The PDK used here is ASAP7 with modified .lib files: the timing, capacitance and power values were changed, while the .lef, .gds and wire RC files are unchanged. All results below are for the modified .lib, and differ from what the original PDK gives.

### config.mk
export PLATFORM = asap7
export DESIGN_NAME = rf_wb_arbiter
export DESIGN_NICKNAME = d
export VERILOG_FILES = /design/src/rtl/rf_wb_arbiter.sv
export SDC_FILE = /design/constraint.sdc
export NUM_CORES = 1
export LEC_CHECK = 0
export ABC_AREA = 1
export BUFFER_PORTS_ARGS = -buffer_cell BUFx2_ASAP7_75t_R
export CORE_ASPECT_RATIO = 1.75
export CORE_MARGIN = 3
export CORE_UTILIZATION = 30
export CORNER = WC
export CTS_CLUSTER_SIZE = 25
export DETAILED_ROUTE_END_ITERATION = 7
export PLACE_DENSITY_LB_ADDON = 0.05
export SETUP_SLACK_MARGIN = 2.0
export SLEW_MARGIN = 20
export SYNTH_ARGS = -nofsm -noshare
export SYNTH_HDL_FRONTEND = slang
export SYNTH_SLANG_ARGS = --single-unit
export WC_NLDM_LIB_FILES = /design/modified/asap7sc7p5t_AO_RVT_SS_nldm_211120.lib /design/modified/asap7sc7p5t_INVBUF_RVT_SS_nldm_220122.lib /design/modified/asap7sc7p5t_OA_RVT_SS_nldm_211120.lib /design/modified/asap7sc7p5t_SIMPLE_RVT_SS_nldm_211120.lib /design/modified/asap7sc7p5t_SEQ_RVT_SS_nldm_220123.lib
### constraint.sdc
# times in ps, capacitances in fF
create_clock -name clk_i -period 490 [get_ports clk_i]
set_input_delay 49 -clock clk_i [delete_from_list [all_inputs] [get_ports clk_i]]
set_output_delay 49 -clock clk_i [all_outputs]
set_load 10 [all_outputs]
### src/rtl/rf_wb_arbiter.sv
// Register-file writeback arbiter.
// Merges ALU and LSU writeback requests onto a single registered write port,
// using round-robin priority that only moves after a contested cycle. After
// reset it can optionally sweep x1..x31 with INIT_VALUE before arbitration
// is enabled.
module rf_wb_arbiter #(
  parameter bit          INIT_EN    = 1'b1,
  parameter logic [31:0] INIT_VALUE = 32'h0000_0000
) (
  input  logic        clk_i,
  input  logic        rst_i,
  input  logic        alu_valid_i,
  input  logic [4:0]  alu_addr_i,
  input  logic [31:0] alu_data_i,
  output logic        alu_ready_o,
  input  logic        lsu_valid_i,
  input  logic [4:0]  lsu_addr_i,
  input  logic [31:0] lsu_data_i,
  output logic        lsu_ready_o,
  output logic        rf_we_o,
  output logic [4:0]  rf_waddr_o,
  output logic [31:0] rf_wdata_o,
  output logic        init_done_o
);

  typedef enum logic [0:0] {
    ST_INIT = 1'b0,
    ST_RUN  = 1'b1
  } state_t;

  // Pointer encoding: 0 favours the ALU, 1 favours the LSU.
  localparam logic PTR_ALU = 1'b0;

  state_t      state_r, state_s;
  logic [4:0]  cnt_r, cnt_s;
  logic        ptr_r, ptr_s;
  logic        init_done_r;
  logic        rf_we_r, rf_we_s;
  logic [4:0]  rf_waddr_r, rf_waddr_s;
  logic [31:0] rf_wdata_r, rf_wdata_s;
  logic        alu_ready_s, lsu_ready_s, contested_s;

  // Grant logic: combinational on the valids and the pointer, and only once
  // the clear sweep is over (init_done_r), so no grant leaks into the
  // cycle that presents the final clear write.
  always_comb begin
    alu_ready_s = 1'b0;
    lsu_ready_s = 1'b0;
    contested_s = 1'b0;
    if (init_done_r) begin
      contested_s = alu_valid_i & lsu_valid_i;
      alu_ready_s = alu_valid_i & (~lsu_valid_i | (ptr_r == PTR_ALU));
      lsu_ready_s = lsu_valid_i & (~alu_valid_i | (ptr_r != PTR_ALU));
    end else begin
      alu_ready_s = 1'b0;
      lsu_ready_s = 1'b0;
      contested_s = 1'b0;
    end
  end

  // Next-state, clear counter, pointer and next write-port contents.
  always_comb begin
    state_s    = state_r;
    cnt_s      = cnt_r;
    ptr_s      = ptr_r;
    rf_we_s    = 1'b0;
    rf_waddr_s = rf_waddr_r;
    rf_wdata_s = rf_wdata_r;
    case (state_r)
      ST_INIT: begin
        rf_we_s    = 1'b1;
        rf_waddr_s = cnt_r;
        rf_wdata_s = INIT_VALUE;
        if (cnt_r == 5'd31) begin
          // Counter parks at 31; it never wraps back to x0.
          state_s = ST_RUN;
        end else begin
          cnt_s = cnt_r + 5'd1;
        end
      end
      ST_RUN: begin
        if (alu_ready_s) begin
          // Writes to x0 complete the handshake but never reach the file.
          rf_we_s    = (alu_addr_i != 5'd0);
          rf_waddr_s = alu_addr_i;
          rf_wdata_s = alu_data_i;
        end else if (lsu_ready_s) begin
          rf_we_s    = (lsu_addr_i != 5'd0);
          rf_waddr_s = lsu_addr_i;
          rf_wdata_s = lsu_data_i;
        end else begin
          rf_we_s = 1'b0;
        end
        // The winner of a contested cycle is always ptr_r, so toggling hands
        // priority to the loser; uncontested grants leave it alone.
        if (contested_s) begin
          ptr_s = ~ptr_r;
        end else begin
          ptr_s = ptr_r;
        end
      end
      default: begin
        state_s = ST_RUN;
        rf_we_s = 1'b0;
      end
    endcase
  end

  // State and output registers; synchronous reset wins over everything,
  // including a write that would otherwise be presented next cycle.
  always_ff @(posedge clk_i) begin
    if (rst_i) begin
      state_r     <= (INIT_EN == 1'b1) ? ST_INIT : ST_RUN;
      cnt_r       <= 5'd1;
      ptr_r       <= PTR_ALU;
      init_done_r <= 1'b0;
      rf_we_r     <= 1'b0;
      rf_waddr_r  <= 5'd0;
      rf_wdata_r  <= 32'h0000_0000;
    end else begin
      state_r     <= state_s;
      cnt_r       <= cnt_s;
      ptr_r       <= ptr_s;
      init_done_r <= (state_r == ST_RUN);
      rf_we_r     <= rf_we_s;
      rf_waddr_r  <= rf_waddr_s;
      rf_wdata_r  <= rf_wdata_s;
    end
  end

  assign alu_ready_o = alu_ready_s;
  assign lsu_ready_o = lsu_ready_s;
  assign rf_we_o     = rf_we_r;
  assign rf_waddr_o  = rf_waddr_r;
  assign rf_wdata_o  = rf_wdata_r;
  assign init_done_o = init_done_r;

endmodule
### asap7_excerpts/config.mk
# Excerpt of asap7/config.mk
# The design's config.mk overrides what is set with ?=.
export DONT_USE_CELLS          = *x1p*_ASAP7* *xp*_ASAP7*
export DONT_USE_CELLS          += SDF* ICG*
export PLACE_DENSITY ?= 0.60
export MIN_ROUTING_LAYER       ?= M2
export MIN_CLK_ROUTING_LAYER   ?= M4
export MAX_ROUTING_LAYER       ?= M7
### asap7_excerpts/tech.lef
# Excerpt of asap7/lef/asap7_tech_1x_201209.lef
LAYER M1
  TYPE ROUTING ;
  DIRECTION VERTICAL ;
  PITCH 0.036 ;
  WIDTH 0.018 ;
END M1
LAYER M2
  TYPE ROUTING ;
  DIRECTION HORIZONTAL ;
  WIDTH 0.018 ;
  PITCH 0.045 0.036 ;
END M2
LAYER M3
  TYPE ROUTING ;
  DIRECTION VERTICAL ;
  PITCH 0.036 ;
  WIDTH 0.018 ;
END M3
LAYER M4
  TYPE ROUTING ;
  DIRECTION HORIZONTAL ;
  PITCH 0.048 ;
  WIDTH 0.024 ;
END M4
LAYER M5
  TYPE ROUTING ;
  DIRECTION VERTICAL ;
  PITCH 0.048 ;
  WIDTH 0.024 ;
END M5
LAYER M6
  TYPE ROUTING ;
  DIRECTION HORIZONTAL ;
  PITCH 0.064 ;
  WIDTH 0.032 ;
END M6
LAYER M7
  TYPE ROUTING ;
  DIRECTION VERTICAL ;
  PITCH 0.064 ;
  WIDTH 0.032 ;
  TYPE ROUTING ;
  DIRECTION VERTICAL ;
END M7
# Excerpt of asap7/lef/asap7sc7p5t_28_R_1x_220121a.lef
SITE asap7sc7p5t
  CLASS CORE ;
  SIZE 0.054 BY 0.270 ;
END asap7sc7p5t
### asap7_excerpts/setRC.tcl
# Excerpt of asap7/setRC.tcl
# Resistance in kohm and capacitance in fF, per um of wire. Final timing uses extracted values instead.
set_layer_rc -layer M2 -resistance 4.62311E-02 -capacitance 1.84542E-01
set_layer_rc -layer M3 -resistance 3.63251E-02 -capacitance 1.53955E-01
set_layer_rc -layer M4 -resistance 2.03083E-02 -capacitance 1.89434E-01
set_layer_rc -layer M5 -resistance 1.93005E-02 -capacitance 1.71593E-01
set_layer_rc -layer M6 -resistance 1.18619E-02 -capacitance 1.76146E-01
set_layer_rc -layer M7 -resistance 1.25311E-02 -capacitance 1.47030E-01
set_wire_rc -signal -resistance 3.23151E-02 -capacitance 1.73323E-01
set_wire_rc -clock -resistance 5.13971E-02 -capacitance 1.44549E-01
### asap7_excerpts/modified/cells.lib
/* modified .lib (not the original values) */
/* Excerpt of the modified library that the flow read. Cells: for some kinds of gate, the type with
   the most total area after synthesis (run 1). Some cells of the worst setup path after synthesis
   (run 1) are included. Some of that path's arcs have their delay table, with only the index points
   near the path's slews and loads. The other tables are samples, cut to their first index points.
   All files have the units and conditions of the first. Other cells, attributes and tables are
   omitted. */
/* /design/modified/asap7sc7p5t_AO_RVT_SS_nldm_211120.lib (modified) */
library (asap7sc7p5t_AO_RVT_SS_nldm_211120) {
  delay_model : table_lookup;
  capacitive_load_unit (1,ff);
  leakage_power_unit : "1pW";
  time_unit : "1ps";
  voltage_unit : "1V";
  nom_voltage : 0.63;
  lu_table_template (delay_template_7x7_x1) {
    variable_1 : input_net_transition;
    variable_2 : total_output_net_capacitance;
  }
  power_lut_template (power_template_7x7_x1) {
    variable_1 : input_transition_time;
    variable_2 : total_output_net_capacitance;
  }
  cell (AOI21x1_ASAP7_75t_R) {
    area : 0.11664;
    leakage_power () {
      value : 1682.16;
    }
    pin (Y) {
      direction : output;
      function : "(!A1 * !B) + (!A2 * !B)";
      timing () {
        related_pin : "A2";
        timing_sense : negative_unate;
        timing_type : combinational;
        cell_rise (delay_template_7x7_x1) {
          index_1 ("10, 20, 40");
          index_2 ("0.36, 0.72");
          values ( \
            "15.2983, 17.8796", \
            "18.0664, 20.7043", \
            "21.9574, 25.1263" \
          );
        }
      }
      internal_power () {
        related_pin : "B";
        when : "(!A1 * !A2)";
        rise_power (power_template_7x7_x1) {
          index_1 ("5, 10");
          index_2 ("0.36, 0.72");
          values ( \
            "0.246802, 0.249824", \
            "0.242549, 0.244151" \
          );
        }
      }
    }
    pin (A1) {
      direction : input;
      capacitance : 1.46182;
    }
    pin (A2) {
      direction : input;
      capacitance : 1.2572;
    }
    pin (B) {
      direction : input;
      capacitance : 1.51422;
    }
  }
}
/* /design/modified/asap7sc7p5t_INVBUF_RVT_SS_nldm_220122.lib (modified) */
library (asap7sc7p5t_INVBUF_RVT_SS_nldm_211120) {
  lu_table_template (delay_template_7x7_x1) {
    variable_1 : input_net_transition;
    variable_2 : total_output_net_capacitance;
  }
  cell (BUFx12f_ASAP7_75t_R) {
    area : 0.26244;
    pin (Y) {
      direction : output;
      function : "A";
      timing () {
        related_pin : "A";
        timing_sense : positive_unate;
        timing_type : combinational;
        cell_fall (delay_template_7x7_x1) {
          index_1 ("20, 40, 80");
          index_2 ("11.52, 23.04, 46.08");
          values ( \
            "52.3896, 61.7334, 78.2288", \
            "63.5401, 72.9433, 89.47", \
            "79.8869, 89.7466, 106.578" \
          );
        }
      }
    }
    pin (A) {
      direction : input;
      capacitance : 2.4804;
    }
  }
  cell (BUFx6f_ASAP7_75t_R) {
    area : 0.1458;
    leakage_power () {
      value : 3564.36;
    }
    pin (Y) {
      direction : output;
      function : "A";
    }
    pin (A) {
      direction : input;
      capacitance : 1.27593;
    }
  }
  cell (INVx1_ASAP7_75t_R) {
    area : 0.04374;
    leakage_power () {
      value : 565.726;
    }
    pin (Y) {
      direction : output;
      function : "!A";
    }
    pin (A) {
      direction : input;
      capacitance : 0.61928;
    }
  }
  cell (INVx3_ASAP7_75t_R) {
    area : 0.0729;
    pin (Y) {
      direction : output;
      function : "!A";
      timing () {
        related_pin : "A";
        timing_sense : negative_unate;
        timing_type : combinational;
        cell_rise (delay_template_7x7_x1) {
          index_1 ("40, 80, 160");
          index_2 ("11.52, 23.04");
          values ( \
            "55.0726, 86.7202", \
            "73.5168, 106.24", \
            "99.7126, 143.015" \
          );
        }
      }
    }
    pin (A) {
      direction : input;
      capacitance : 1.75712;
    }
  }
}
/* /design/modified/asap7sc7p5t_OA_RVT_SS_nldm_211120.lib (modified) */
library (asap7sc7p5t_OA_RVT_SS_nldm_211120) {
  lu_table_template (delay_template_7x7_x1) {
    variable_1 : input_net_transition;
    variable_2 : total_output_net_capacitance;
  }
  cell (OAI21x1_ASAP7_75t_R) {
    area : 0.11664;
    leakage_power () {
      value : 2310.14;
    }
    pin (Y) {
      direction : output;
      function : "(!A1 * !A2) + (!B)";
      timing () {
        related_pin : "A2";
        timing_sense : negative_unate;
        timing_type : combinational;
        cell_fall (delay_template_7x7_x1) {
          index_1 ("160, 320");
          index_2 ("0.72, 1.44, 2.88");
          values ( \
            "46.1617, 55.952, 72.175", \
            "60.6742, 74.0342, 96.3799" \
          );
        }
      }
    }
    pin (A1) {
      direction : input;
      capacitance : 0.966546;
    }
    pin (A2) {
      direction : input;
      capacitance : 0.821905;
    }
    pin (B) {
      direction : input;
      capacitance : 1.09751;
    }
  }
}
/* /design/modified/asap7sc7p5t_SIMPLE_RVT_SS_nldm_211120.lib (modified) */
library (asap7sc7p5t_SIMPLE_RVT_SS_nldm_211120) {
  lu_table_template (delay_template_7x7_x1) {
    variable_1 : input_net_transition;
    variable_2 : total_output_net_capacitance;
  }
  power_lut_template (power_template_7x7_x1) {
    variable_1 : input_transition_time;
    variable_2 : total_output_net_capacitance;
  }
  cell (AND3x1_ASAP7_75t_R) {
    area : 0.08748;
    leakage_power () {
      value : 964.992;
    }
    pin (Y) {
      direction : output;
      function : "(A * B * C)";
      timing () {
        related_pin : "A";
        timing_sense : positive_unate;
        timing_type : combinational;
        cell_rise (delay_template_7x7_x1) {
          index_1 ("5, 10");
          index_2 ("0.72, 1.44, 2.88");
          values ( \
            "51.4572, 60.818, 77.0576", \
            "53.3995, 62.7051, 78.9912" \
          );
        }
      }
    }
    pin (A) {
      direction : input;
      capacitance : 0.696808;
    }
    pin (B) {
      direction : input;
      capacitance : 0.649139;
    }
    pin (C) {
      direction : input;
      capacitance : 0.648136;
    }
  }
  cell (NAND2x1_ASAP7_75t_R) {
    area : 0.08748;
    pin (Y) {
      direction : output;
      function : "(!A) + (!B)";
      timing () {
        related_pin : "B";
        timing_sense : negative_unate;
        timing_type : combinational;
        cell_fall (delay_template_7x7_x1) {
          index_1 ("80, 160, 320");
          index_2 ("0.72, 1.44");
          values ( \
            "32.7087, 42.7299", \
            "41.1407, 55.1461", \
            "50.2425, 69.3365" \
          );
        }
      }
    }
    pin (A) {
      direction : input;
      capacitance : 1.03589;
    }
    pin (B) {
      direction : input;
      capacitance : 1.03538;
    }
  }
  cell (NAND3x1_ASAP7_75t_R) {
    area : 0.16038;
    leakage_power () {
      value : 1230.9;
    }
    pin (Y) {
      direction : output;
      function : "(!A) + (!B) + (!C)";
    }
    pin (A) {
      direction : input;
      capacitance : 1.34994;
    }
    pin (B) {
      direction : input;
      capacitance : 1.31164;
    }
    pin (C) {
      direction : input;
      capacitance : 1.25359;
    }
  }
  cell (NOR2x1_ASAP7_75t_R) {
    area : 0.08748;
    leakage_power () {
      value : 1041.45;
    }
    pin (Y) {
      direction : output;
      function : "(!A * !B)";
      timing () {
        related_pin : "A";
        timing_sense : negative_unate;
        timing_type : combinational;
        cell_rise (delay_template_7x7_x1) {
          index_1 ("20, 40, 80, 160");
          index_2 ("5.76, 11.52");
          values ( \
            "53.2956, 91.7332", \
            "58.8704, 97.1887", \
            "69.3208, 107.906", \
            "85.6234, 129.05" \
          );
        }
      }
      internal_power () {
        related_pin : "B";
        rise_power (power_template_7x7_x1) {
          index_1 ("5, 10, 20");
          index_2 ("0.72, 1.44");
          values ( \
            "0.148622, 0.150785", \
            "0.144637, 0.147232", \
            "0.141423, 0.143534" \
          );
        }
      }
    }
    pin (A) {
      direction : input;
      capacitance : 1.15645;
    }
    pin (B) {
      direction : input;
      capacitance : 1.17545;
    }
  }
  cell (XOR2x2_ASAP7_75t_R) {
    area : 0.16038;
    leakage_power () {
      value : 2040.75;
    }
    pin (Y) {
      direction : output;
      function : "(A * !B) + (!A * B)";
      timing () {
        related_pin : "A";
        timing_sense : positive_unate;
        timing_type : combinational;
        when : "!B";
        cell_rise (delay_template_7x7_x1) {
          index_1 ("5, 10, 20");
          index_2 ("1.44, 2.88, 5.76");
          values ( \
            "35.6363, 42.2231, 53.5721", \
            "37.2076, 43.7803, 55.1213", \
            "39.9145, 46.487, 57.8097" \
          );
        }
      }
    }
    pin (A) {
      direction : input;
      capacitance : 0.804892;
    }
    pin (B) {
      direction : input;
      capacitance : 0.856098;
    }
  }
}
/* /design/modified/asap7sc7p5t_SEQ_RVT_SS_nldm_220123.lib (modified) */
library (asap7sc7p5t_SEQ_RVT_SS_nldm_220123) {
  lu_table_template (delay_template_7x7) {
    variable_1 : input_net_transition;
    variable_2 : total_output_net_capacitance;
  }
  power_lut_template (passive_power_template_7x1) {
    variable_1 : input_transition_time;
  }
  cell (DFFHQNx1_ASAP7_75t_R) {
    area : 0.2916;
    leakage_power () {
      value : 3053.79;
    }
    pin (QN) {
      direction : output;
      function : "IQN";
      timing () {
        related_pin : "CLK";
        timing_sense : non_unate;
        timing_type : rising_edge;
        cell_fall (delay_template_7x7) {
          index_1 ("5, 10");
          index_2 ("1.44, 2.88, 5.76");
          values ( \
            "104.29, 121.945, 147.648", \
            "106.731, 124.404, 150.115" \
          );
        }
      }
    }
    pin (CLK) {
      direction : input;
      capacitance : 0.531499;
      internal_power () {
        when : "(!D * !QN)";
        fall_power (passive_power_template_7x1) {
          index_1 ("5, 10");
          values ( \
            "0.406172, 0.404279" \
          );
        }
      }
    }
    pin (D) {
      direction : input;
      capacitance : 0.624424;
    }
    ff (IQN,IQNN) {
      clocked_on : "CLK";
      next_state : "!D";
    }
  }
}
(results with the modified .lib)
; ---- Word-level counts from Yosys, hierarchy flattened
; Index checks and enable logic that the tools add are counted.
[classes]
add_sub_neg = 1
n_eq_ne = 2
n_mux = 14
n_bitwise = 10
n_reduce_logical = 4
[op_table]
columns = op, count
row1 = $mux 32, 2
row2 = $pmux 32 s2, 1
row3 = $mux 5, 2
row4 = $pmux 5 s2, 1
row5 = $reduce_bool 5->1, 2
row6 = $mux 1, 7
row7 = $add 5x1->5 const B, 1
row8 = $eq 5x5->1 const B, 1
row9 = $not 1->1, 5
row10 = $reduce_and 2->1, 2
row11 = $and 1x1->1, 3
row12 = $ne 3x3->1 const B, 1
row13 = $or 1x1->1, 2
row14 = $pmux 1 s2, 1
[word_totals]
register_bits = 46
inputBits = 78
out_inout_bits = 41

; ---- Logic depth before layout (Yosys ltp)
; Gate-level depths: netlist (run 1).
[logic_depth]
ltp_word = 7
ltp_mapped = 9
mapped_depth_nobuf = 7

; ---- Worst setup path before layout (run 1)
; Ideal clock, no wire load.
[synth_timing]
kind = flip-flop to flip-flop
start = reg init_done_r, in the netlist init_done_o
end = reg rf_wdata_r[10], in the netlist rf_wdata_o[10]
setup_time_ps = 42.1
t_arrival_ps = 607.9
setup_slack_ps = -159.9
path_stages_with_launch = 10
path_buffers = 2
path_cell_list = DFFHQNx1 INVx3 NAND2x1 NOR2x1 OAI21x1 BUFx6f BUFx12f NOR2x1 INVx1 AOI21x1
[synth_lines]
columns = element, line_no
row1 = from (decl), 37  ; logic init_done_r;
row2 = from (signal assigned), 124  ; init_done_r <= (state_r == ST_RUN);
row3 = $mux 1, 50  ; if (init_done_r) begin
row4 = named net lsu_ready_o, 19  ; output logic lsu_ready_o,
row5 = $ne 3x3->1 (no line), -
row6 = to (signal assigned), 127  ; rf_wdata_r <= rf_wdata_s;
row7 = to (decl), 40  ; logic [31:0] rf_wdata_r, rf_wdata_s;
; The timed path passes the listed nets, and every way through them passes these cells.
; A chain may end at the register's enable or synchronous reset.

; ---- Worst setup path in the final report (run 1)
[layout_timing]
start = reg ptr_r
end = reg rf_wdata_r[29], in the netlist rf_wdata_o[29]
[layout_via]
elab_chain_len = 6
[layout_lines]
columns = element, line_no
row1 = from (decl), 36  ; logic ptr_r, ptr_s;
row2 = from (signal assigned), 123  ; ptr_r <= ptr_s;
row3 = $not 1->1, 52  ; alu_ready_s = alu_valid_i & (~lsu_valid_i | (ptr_r == PTR_ALU));
row4 = $or 1x1->1, 52
row5 = $and 1x1->1, 52
row6 = $mux 1, 50
row7 = $mux 32, 82  ; if (alu_ready_s) begin
row8 = $pmux 32 s2, 69  ; case (state_r)
; Parallel ways exist; a longest one is shown, timed or not.

; ---- The excerpt's cells in the synthesized netlist (run 1)
[synth_cell_usage]
columns = lib_cell, count, area_um2
row1 = DFFHQNx1, 46, 13.414
row2 = AOI21x1, 73, 8.515
row3 = NOR2x1, 92, 8.048
row4 = INVx1, 145, 6.342
row5 = NAND3x1, 32, 5.132
row6 = BUFx6f, 11, 1.604
row7 = BUFx12f, 3, 0.787
row8 = OAI21x1, 6, 0.700
row9 = NAND2x1, 6, 0.525
row10 = AND3x1, 3, 0.262
row11 = XOR2x2, 1, 0.160
row12 = INVx3, 2, 0.146
row13 = types not in the excerpt (9), 82, 10.468
row14 = all cells, 502, 56.104

; ---- Cell delays on the worst setup path before layout (run 1)
; Ideal clock, no wire load.
[synth_path_start]
kind = flip-flop to flip-flop
launch_clk_at_ps = 0.0
[synth_arcs]
columns = lib_cell, pins, edge_in_out, input_slew_ps, fanout, load_fF, cell_delay_ps, out_arrival_ps
row1 = DFFHQNx1, CLK to QN, rise to fall, 0.0, 3, 4.07, 130.1, 130.1
row2 = INVx3, A to Y, fall to rise, 89.1, 3, 13.18, 81.4, 211.4
row3 = NAND2x1, B to Y, rise to fall, 104.3, 1, 1.16, 42.1, 253.5
row4 = NOR2x1, A to Y, fall to rise, 50.7, 2, 10.82, 95.4, 348.9
row5 = OAI21x1, A2 to Y, rise to fall, 165.9, 1, 1.27, 54.3, 403.2
row6 = BUFx6f, A to Y, fall to fall, 63.3, 5, 9.78, 79.2, 482.5
row7 = BUFx12f, A to Y, fall to fall, 40.7, 10, 11.73, 64.0, 546.5
row8 = NOR2x1, B to Y, fall to rise, 30.2, 1, 0.62, 18.6, 565.1
row9 = INVx1, A to Y, rise to fall, 22.9, 1, 1.25, 22.0, 587.1
row10 = AOI21x1, A2 to Y, fall to rise, 23.4, 1, 0.62, 20.7, 607.9
[synth_path_end]
t_arrival_ps = 607.9
t_required_ps = 447.9
setup_slack_ps = -159.9

(results with the modified .lib)
==> impl_metrics.tcl, run 1 <==
set metrics [dict create \
    maxCapViolations 0 \
    routed_wl_um 1590 \
    dp_hpwl_um 1250 \
    synth.ff_latch_count 46 \
    fp.dieH_um 24.1 \
    start_util_pct 30.7 \
    clk_pin_slew_ps 72 \
    synth_cell_type_count 21 \
    fin_crit_ps 585 \
    nFillCells 1015 \
    final_hold_viol_count 0 \
    synthCells 502 \
    grt_overflow_total 0 \
    drt-initial-drc-count 71 \
    tritoncts "done" \
    pre_cts_ws_ps -53.0 \
    die_area_um2 394 \
    gp_congestion 0.533 \
    cts-root-buf "BUFx4" \
    synth.avg_cell_area_um2 0.112 \
    coreArea_um2 183 \
    mappedNetlistNets 580 \
    r2r_slack_ps -95 \
    reg2reg_depth 6 \
    drc 0 \
    num_rows 66 \
    first_global_vias 4289 \
    ir_worst_vdd_v 0.000879 \
    setup_violations 41 \
    rsz0062_at_grt "yes" \
    syn2layout_area_growth_pct 33.4 \
    regArea_um2 13.4 \
    pin_count 119 \
    tightest_slew_ps 182 \
    cts_buffers 5 \
    multi_input_area_um2 32.3 \
    worstSetupPathType "reg2reg" \
    worstSkewPairLatency_ps 151 \
    wire_per_inst_um 2.01 \
    die_width_um 16.3 \
    antenna_cells 0 \
    finalWorstSetupSlack_ps -95.0 \
    status "complete, but fails checks" \
    slew_headroom_pct 43.1 \
    drv_slew 0 \
    period_share_pct 119 \
    grt_pass1_wl_um 2400 \
    hp-class "in2reg" \
    power_density_mw_per_mm2 2180 \
    violations "setup timing" \
    netlist_area_um2 56.1 \
    worstHoldStart "alu_data_i[16]" \
    cts.sinks 46 \
    drive_gt1_share_pct 32.3 \
    clk_path_buf_depth 2 \
    tns_ps -3195 \
    ys_warn_count 1 \
    grt_max_degree 36 \
    setup.worst_path.start_class "flip-flop" \
    grt_usage_pct 4.95 \
    htreeDepth 2 \
    skew_ps 10.1 \
    ant_nets 0 \
    timing.rr.end "rf_wdata_o[29]$_SDFFE_PP0P_" \
    seq_area_frac_synth_pct 23.9 \
    worst_setup_path_end_kind "flip-flop" \
    first_pass_iters 4 \
    cp_max_fo 11 \
    io_buffers 118 \
    p_leak_nw 805 \
    holdPathEnd "rf_wdata_o[16]$_SDFFE_PP0P_" \
    r2r-start "ptr_r$_SDFFE_PP0P_" \
    fmax_ghz 1.71 \
    vias_per_cell 5.20 \
    nNetsFinal 738 \
    hold_depth 7 \
    arrival_ps 705 \
    worst_ep_required_time_ps 610 \
    vias 4115 \
]
[repair_timing]
| item | in CTS | in global routing |
|---|---|---|
| hold buffers | 25 | 1 |
| setup buffers | 4 | 0 |
| gates cloned | 5 | 0 |
| resized for setup | 33 | 43 |
| endpoints found under the setup margin | 45 | 75 |
| pin swaps | 4 | 2 |
| endpoints found under the hold margin | 22 | 1 |
[registers in the layout (all words and copies together) (netlist names)]
register	cells
rf_waddr_o	5
cnt_r	5
init_done_o	1
rf_wdata_o	32
rf_we_o	1
ptr_r	1
state_r	1
[cell families after synthesis]
group | Yosys count | synth area share (%)
AND/OR/NAND/NOR | 182 | 38.6
buffers and inverters | 181 | 18.8
XOR/XNOR | 1 | 0.286
AO/OA/AOI/OAI | 92 | 18.5
flip-flops | 46 | 23.9
[where the power goes]
part / total, mW / internal, mW / switching (mW)
sequential: 0.0802 / 0.0794 / 0.000696
combinational: 0.0365 / 0.0148 / 0.0211
clock: 0.0467 / 0.0140 / 0.0326
total: 0.163 / 0.108 / 0.0544
[per-layer routing]
layer | vias to the layer above | wire length (um) | share of wire (%) | global-route usage [%]
M1 | 1810 | - | - | -
M2 | 2091 | 548 | 34 | 9.02
M7 | - | 0 | 0 | 0
M3 | 168 | 724 | 46 | 9.34
M4 | 46 | 199 | 13 | 3.20
M6 | 0 | 0 | 0 | 0
M5 | 0 | 118 | 7.4 | 2.81
[stage by stage]
step | hold slack (ps) | util [%] | power, mW | area [um2] | instances
floorplan | 90.3 | - | 0.106 | 56.6 | 502
global placement | 85.4 | 37.9 | 0.118 | 69.2 | 751
detailed placement | 86.1 | 37.9 | 0.118 | 69.2 | 751
CTS | 0.0642 | 40.5 | 0.166 | 74.0 | 791
global route | 0.0808 | 40.9 | 0.170 | 74.8 | 792
finish | 4.37 | 40.9 | 0.163 | 74.8 | 792
[layout by cell type (no fill, tap or decap), types with 7 or more instances in the layout]
master      n
AOI21x1    73
BUFx2     113
BUFx4       7
AO21x1     12
BUFx3      40
DFFHQNx1   46
NOR2x1     90
BUFx6f     19
NOR3x1     44
NAND3x1    32
INVx2       9
INVx1     136
[worst max path at each step]
stage	cells past startpoint	slack, ps	startpoint	end
6_report	6	-95	ptr_r$_SDFFE_PP0P_	rf_wdata_o[29]$_SDFFE_PP0P_
3_5_place_dp	7	-53	ptr_r$_SDFFE_PP0P_	rf_waddr_o[0]$_SDFFE_PP0P_
4_1_cts	5	-101	ptr_r$_SDFFE_PP0P_	lsu_ready_o
5_1_grt	6	-117	ptr_r$_SDFFE_PP0P_	rf_wdata_o[29]$_SDFFE_PP0P_
3_3_place_gp	6	-50	init_done_o$_SDFF_PP0_	ptr_r$_SDFFE_PP0P_
2_1_floorplan	9	-123	init_done_o$_SDFF_PP0_	rf_wdata_o[10]$_SDFFE_PP0P_
[synthesized netlist by cell type (all sizes together)]
cell type,count,share of area [%]
BUF,34,7.2
OAI21,6,1.2
NOR3,44,13
NAND2,8,1.5
AOI21,73,15
NAND3,32,9.1
DFFHQN,46,24
AND2,2,0.31
INV,147,12
OA21,1,0.18
NOR2,93,15
AO21,12,1.9
AND3,3,0.47
XOR2,1,0.29
[final cells by class]
type                    count  area share [%]
clock buffers               7           0.877
inverters                 147            8.86
multi-input cells         275            43.2
flip-flops and latches     46            17.9
well taps                 132            5.14
repair buffers            185            24.0
[critical path: stages (launching register included)]
cell and delay (ps):
DFFHQNx1 155, NAND2x1 51, BUFx2 73, AOI21x1 81
BUFx6f 115, NAND3x1 45, AOI21x1 26
Note: power is estimated with default switching activity, not from simulation.
==> inputs of run 2 (changes only) <==
- ABC_AREA: 1 -> default
(results with the modified .lib)
==> run 2 against run 1 <==
- the run still ends with setup timing unresolved
- wire length shrank 26%
- clock skew fell by 1.2 ps
- critical path type is now reg2out
- die area fell by 29%
- non-clock buffer count increased by 2
- sequential power grew 0.6%
- cell count is 32% lower
- synthesized cell count shrank 46%
==> impl_metrics.tcl, run 2 <==
set metrics [dict create \
    seq_area_frac_synth_pct 40.3 \
    synth_cell_type_count 29 \
    worst_ep_required_time_ps 441 \
    pwr-share-clk_pct 29.0 \
    synth.ff_latch_count 46 \
    yosysTopAreaCellShare_pct 40.3 \
    cp_slowest_stage_delay_ps 147 \
    final_common_cell "BUFx2" \
    routed_wl_um 1190 \
    num_rows 50 \
    worst_setup_path_end_kind "output port" \
    regArea_um2 13.4 \
    ir_worst_vdd_v 0.00106 \
    drive_gt1_share_pct 56.5 \
    cp_common_cell "BUFx6f" \
    setup.worst_path.start_class "flip-flop" \
    finalWorstSetupSlack_ps -88.3 \
    gp_congestion 0.526 \
    grt_max_degree 33 \
    crit_slowest_cell "DFFHQNx1" \
    ys_warn_count 1 \
    tightest_slew_ps 168 \
    fmax_ghz 1.73 \
    cts-root-buf "BUFx4" \
    status "complete, but fails checks" \
    swShare_pct 28.3 \
    mappedNetlistNets 347 \
    utilization_pct 49.7 \
    fp.dieH_um 19.9 \
    die_width_um 14.0 \
    final_hold_viol_count 0 \
    clk_pin_slew_ps 66 \
    tns_ps -1353 \
    worstSkewPairLatency_ps 144 \
    maxCapViolations 0 \
    multi_input_area_um2 17.4 \
    rsz0062_at_grt "yes" \
    hp-class "in2reg" \
    grt_usage_pct 5.05 \
    netlist_area_um2 33.3 \
    synth_flop_cell "DFFHQNx1" \
    ant_nets 0 \
    synth.avg_cell_area_um2 0.124 \
    violations "setup timing" \
    largest_reg_flops 32 \
    pin_count 119 \
    first_global_vias 3051 \
    antenna_cells 0 \
    cp_max_fo 2 \
    skew_ps 8.91 \
    worstSetupPathType "reg2out" \
    synthCells 269 \
    synth.most_common_cell "DFFHQNx1" \
    grt_pass1_wl_um 1710 \
    tritoncts "done" \
    synthTopCellsByCount "46 x DFFHQNx1, 42 x INVx1, 38 x AND2x2" \
    cts.sinks 46 \
    die_area_um2 278 \
    finalPower_uw 150 \
    slew_headroom_pct 47.6 \
    io_buffers 118 \
    synth.area.top_cells "DFFHQNx1 40%, AO32x1 12%, AND2x2 10%" \
    vias 3077 \
    layout_common_cells "162 x BUFx2, 46 x DFFHQNx1, 41 x INVx1" \
    vias_per_cell 5.71 \
    r2r_slack_ps -66 \
    cts_buffers 5 \
    power_density_mw_per_mm2 2830 \
    nFillCells 619 \
    async_reset_ff_share_pct 0 \
    seqPwrFrac_pct 53.8 \
    switchingPower_uw 42.5 \
    syn2layout_area_growth_pct 59.0 \
    period_share_pct 118 \
    drc 0 \
    comb_power_share_pct 17.2 \
    drv_slew 0 \
    first_pass_iters 3 \
    htreeDepth 2 \
    dp_hpwl_um 937 \
    arrival_ps 529 \
    p_int_uw 107 \
    clk_path_buf_depth 2 \
    setup_violations 40 \
    yosys.area.top_type "DFFHQNx1" \
    grt_overflow_total 0 \
    nNetsFinal 518 \
    wire_per_inst_um 2.20 \
    drt-initial-drc-count 59 \
    fin_crit_ps 578 \
    start_util_pct 31.3 \
    coreArea_um2 106 \
    p_leak_nw 652 \
    path_cells "INVx3 -> BUFx6f -> OA211x2 -> BUFx6f" \
]
-- run 2: cell count changes after synthesis, moves of 4 or more --
| cell | previous run | this run |
|---|---|---|
| AND2x2 | 2 | 38 |
| AO21x1 | 12 | 36 |
| AO32x1 | 0 | 33 |
| AOI21x1 | 73 | 3 |
| BUFx6f | 11 | 1 |
| INVx1 | 145 | 42 |
| NAND2x1 | 6 | 2 |
| NAND3x1 | 32 | 0 |
| NOR2x1 | 92 | 6 |
| NOR3x1 | 44 | 1 |
| OAI21x1 | 6 | 1 |
| OR3x1 | 0 | 9 |
-- run 2: final cells by class --
cell class | instances | area share, %
sequential | 46 | 25.4
inverter | 46 | 4.02
clock buffer | 6 | 1.19
timing repair buffer | 187 | 31.0
multi-input combinational | 154 | 32.9
tap | 100 | 5.51
-- run 2: worst paths after layout --
check	startpoint	to	depth (start not counted)
max	init_done_o$_SDFF_PP0_	lsu_ready_o	4
min	alu_data_i[24]	rf_wdata_o[24]$_SDFFE_PP0P_	4
max reg2reg	ptr_r$_SDFFE_PP0P_	rf_wdata_o[30]$_SDFFE_PP0P_	9
min reg2reg	rf_waddr_o[3]$_SDFFE_PP0P_	rf_waddr_o[3]$_SDFFE_PP0P_	1
-- run 2: repair_timing --
| item | 4_1_cts | 5_1_grt |
|---|---|---|
| endpoints found under the hold margin | 35 | 0 |
| hold buffers | 38 | 0 |
| gates resized for setup | 55 | 28 |
| cloned | 2 | 0 |
| setup buffers | 6 | 5 |
| endpoints found under the setup margin | 29 | 43 |
| pin swaps | 1 | 8 |
-- run 2: worst max-delay path: cells and delay by family (launching register included) --
kind / cells / cell delay, ps
buffers and inverters: 3 / 151
DFF: 1 / 147
AOI/OAI and AO/OA: 1 / 86
-- run 2: power by group through the flow --
| stage | sequential (mW) | clock (mW) | combinational [mW] |
|---|---|---|---|
| floorplan | 0.0841 | 0 | 0.0116 |
| global placement | 0.0840 | 0 | 0.0213 |
| detailed placement | 0.0839 | 0 | 0.0213 |
| CTS | 0.0807 | 0.0451 | 0.0255 |
| global route | 0.0808 | 0.0475 | 0.0270 |
| finish | 0.0807 | 0.0434 | 0.0258 |
-- run 2: routing by layer --
metal | up-vias | global-route usage (%) | part of all wire (%) | wire length [um]
M5 | 0 | 3.96 | 13 | 153
M2 | 1546 | 8.76 | 32 | 384
M4 | 73 | 3.39 | 13 | 153
M6 | 0 | 0 | 0 | 0
M1 | 1262 | - | - | -
M3 | 196 | 8.99 | 42 | 494
M7 | - | 0 | 0 | 0
-- run 2: cells by family (layout without fill, tap and decap cells) --
family / Yosys count / after routing / synth area share (%)
AO/OA/AOI/OAI: 83 / 83 / 26.7
AND/OR/NAND/NOR: 68 / 68 / 18.4
flip-flops: 46 / 46 / 40.3
buffers and inverters: 69 / 239 / 13.1
XOR/XNOR: 3 / 3 / 1.45
-- run 2: stage by stage --
| stage | hold WS (ps) | cells | cell area (um2) | worst slack (ps) |
|---|---|---|---|---|
| finish | 11.2 | 539 | 52.9 | -88.3 |
| global route | 0.553 | 539 | 52.9 | -106 |
| CTS | 4.87 | 539 | 51.8 | -91.5 |
| detailed placement | 108 | 487 | 44.8 | -7.64 |
| global placement | 107 | 487 | 44.8 | -4.92 |
| floorplan | 89.6 | 269 | 33.7 | -20.9 |
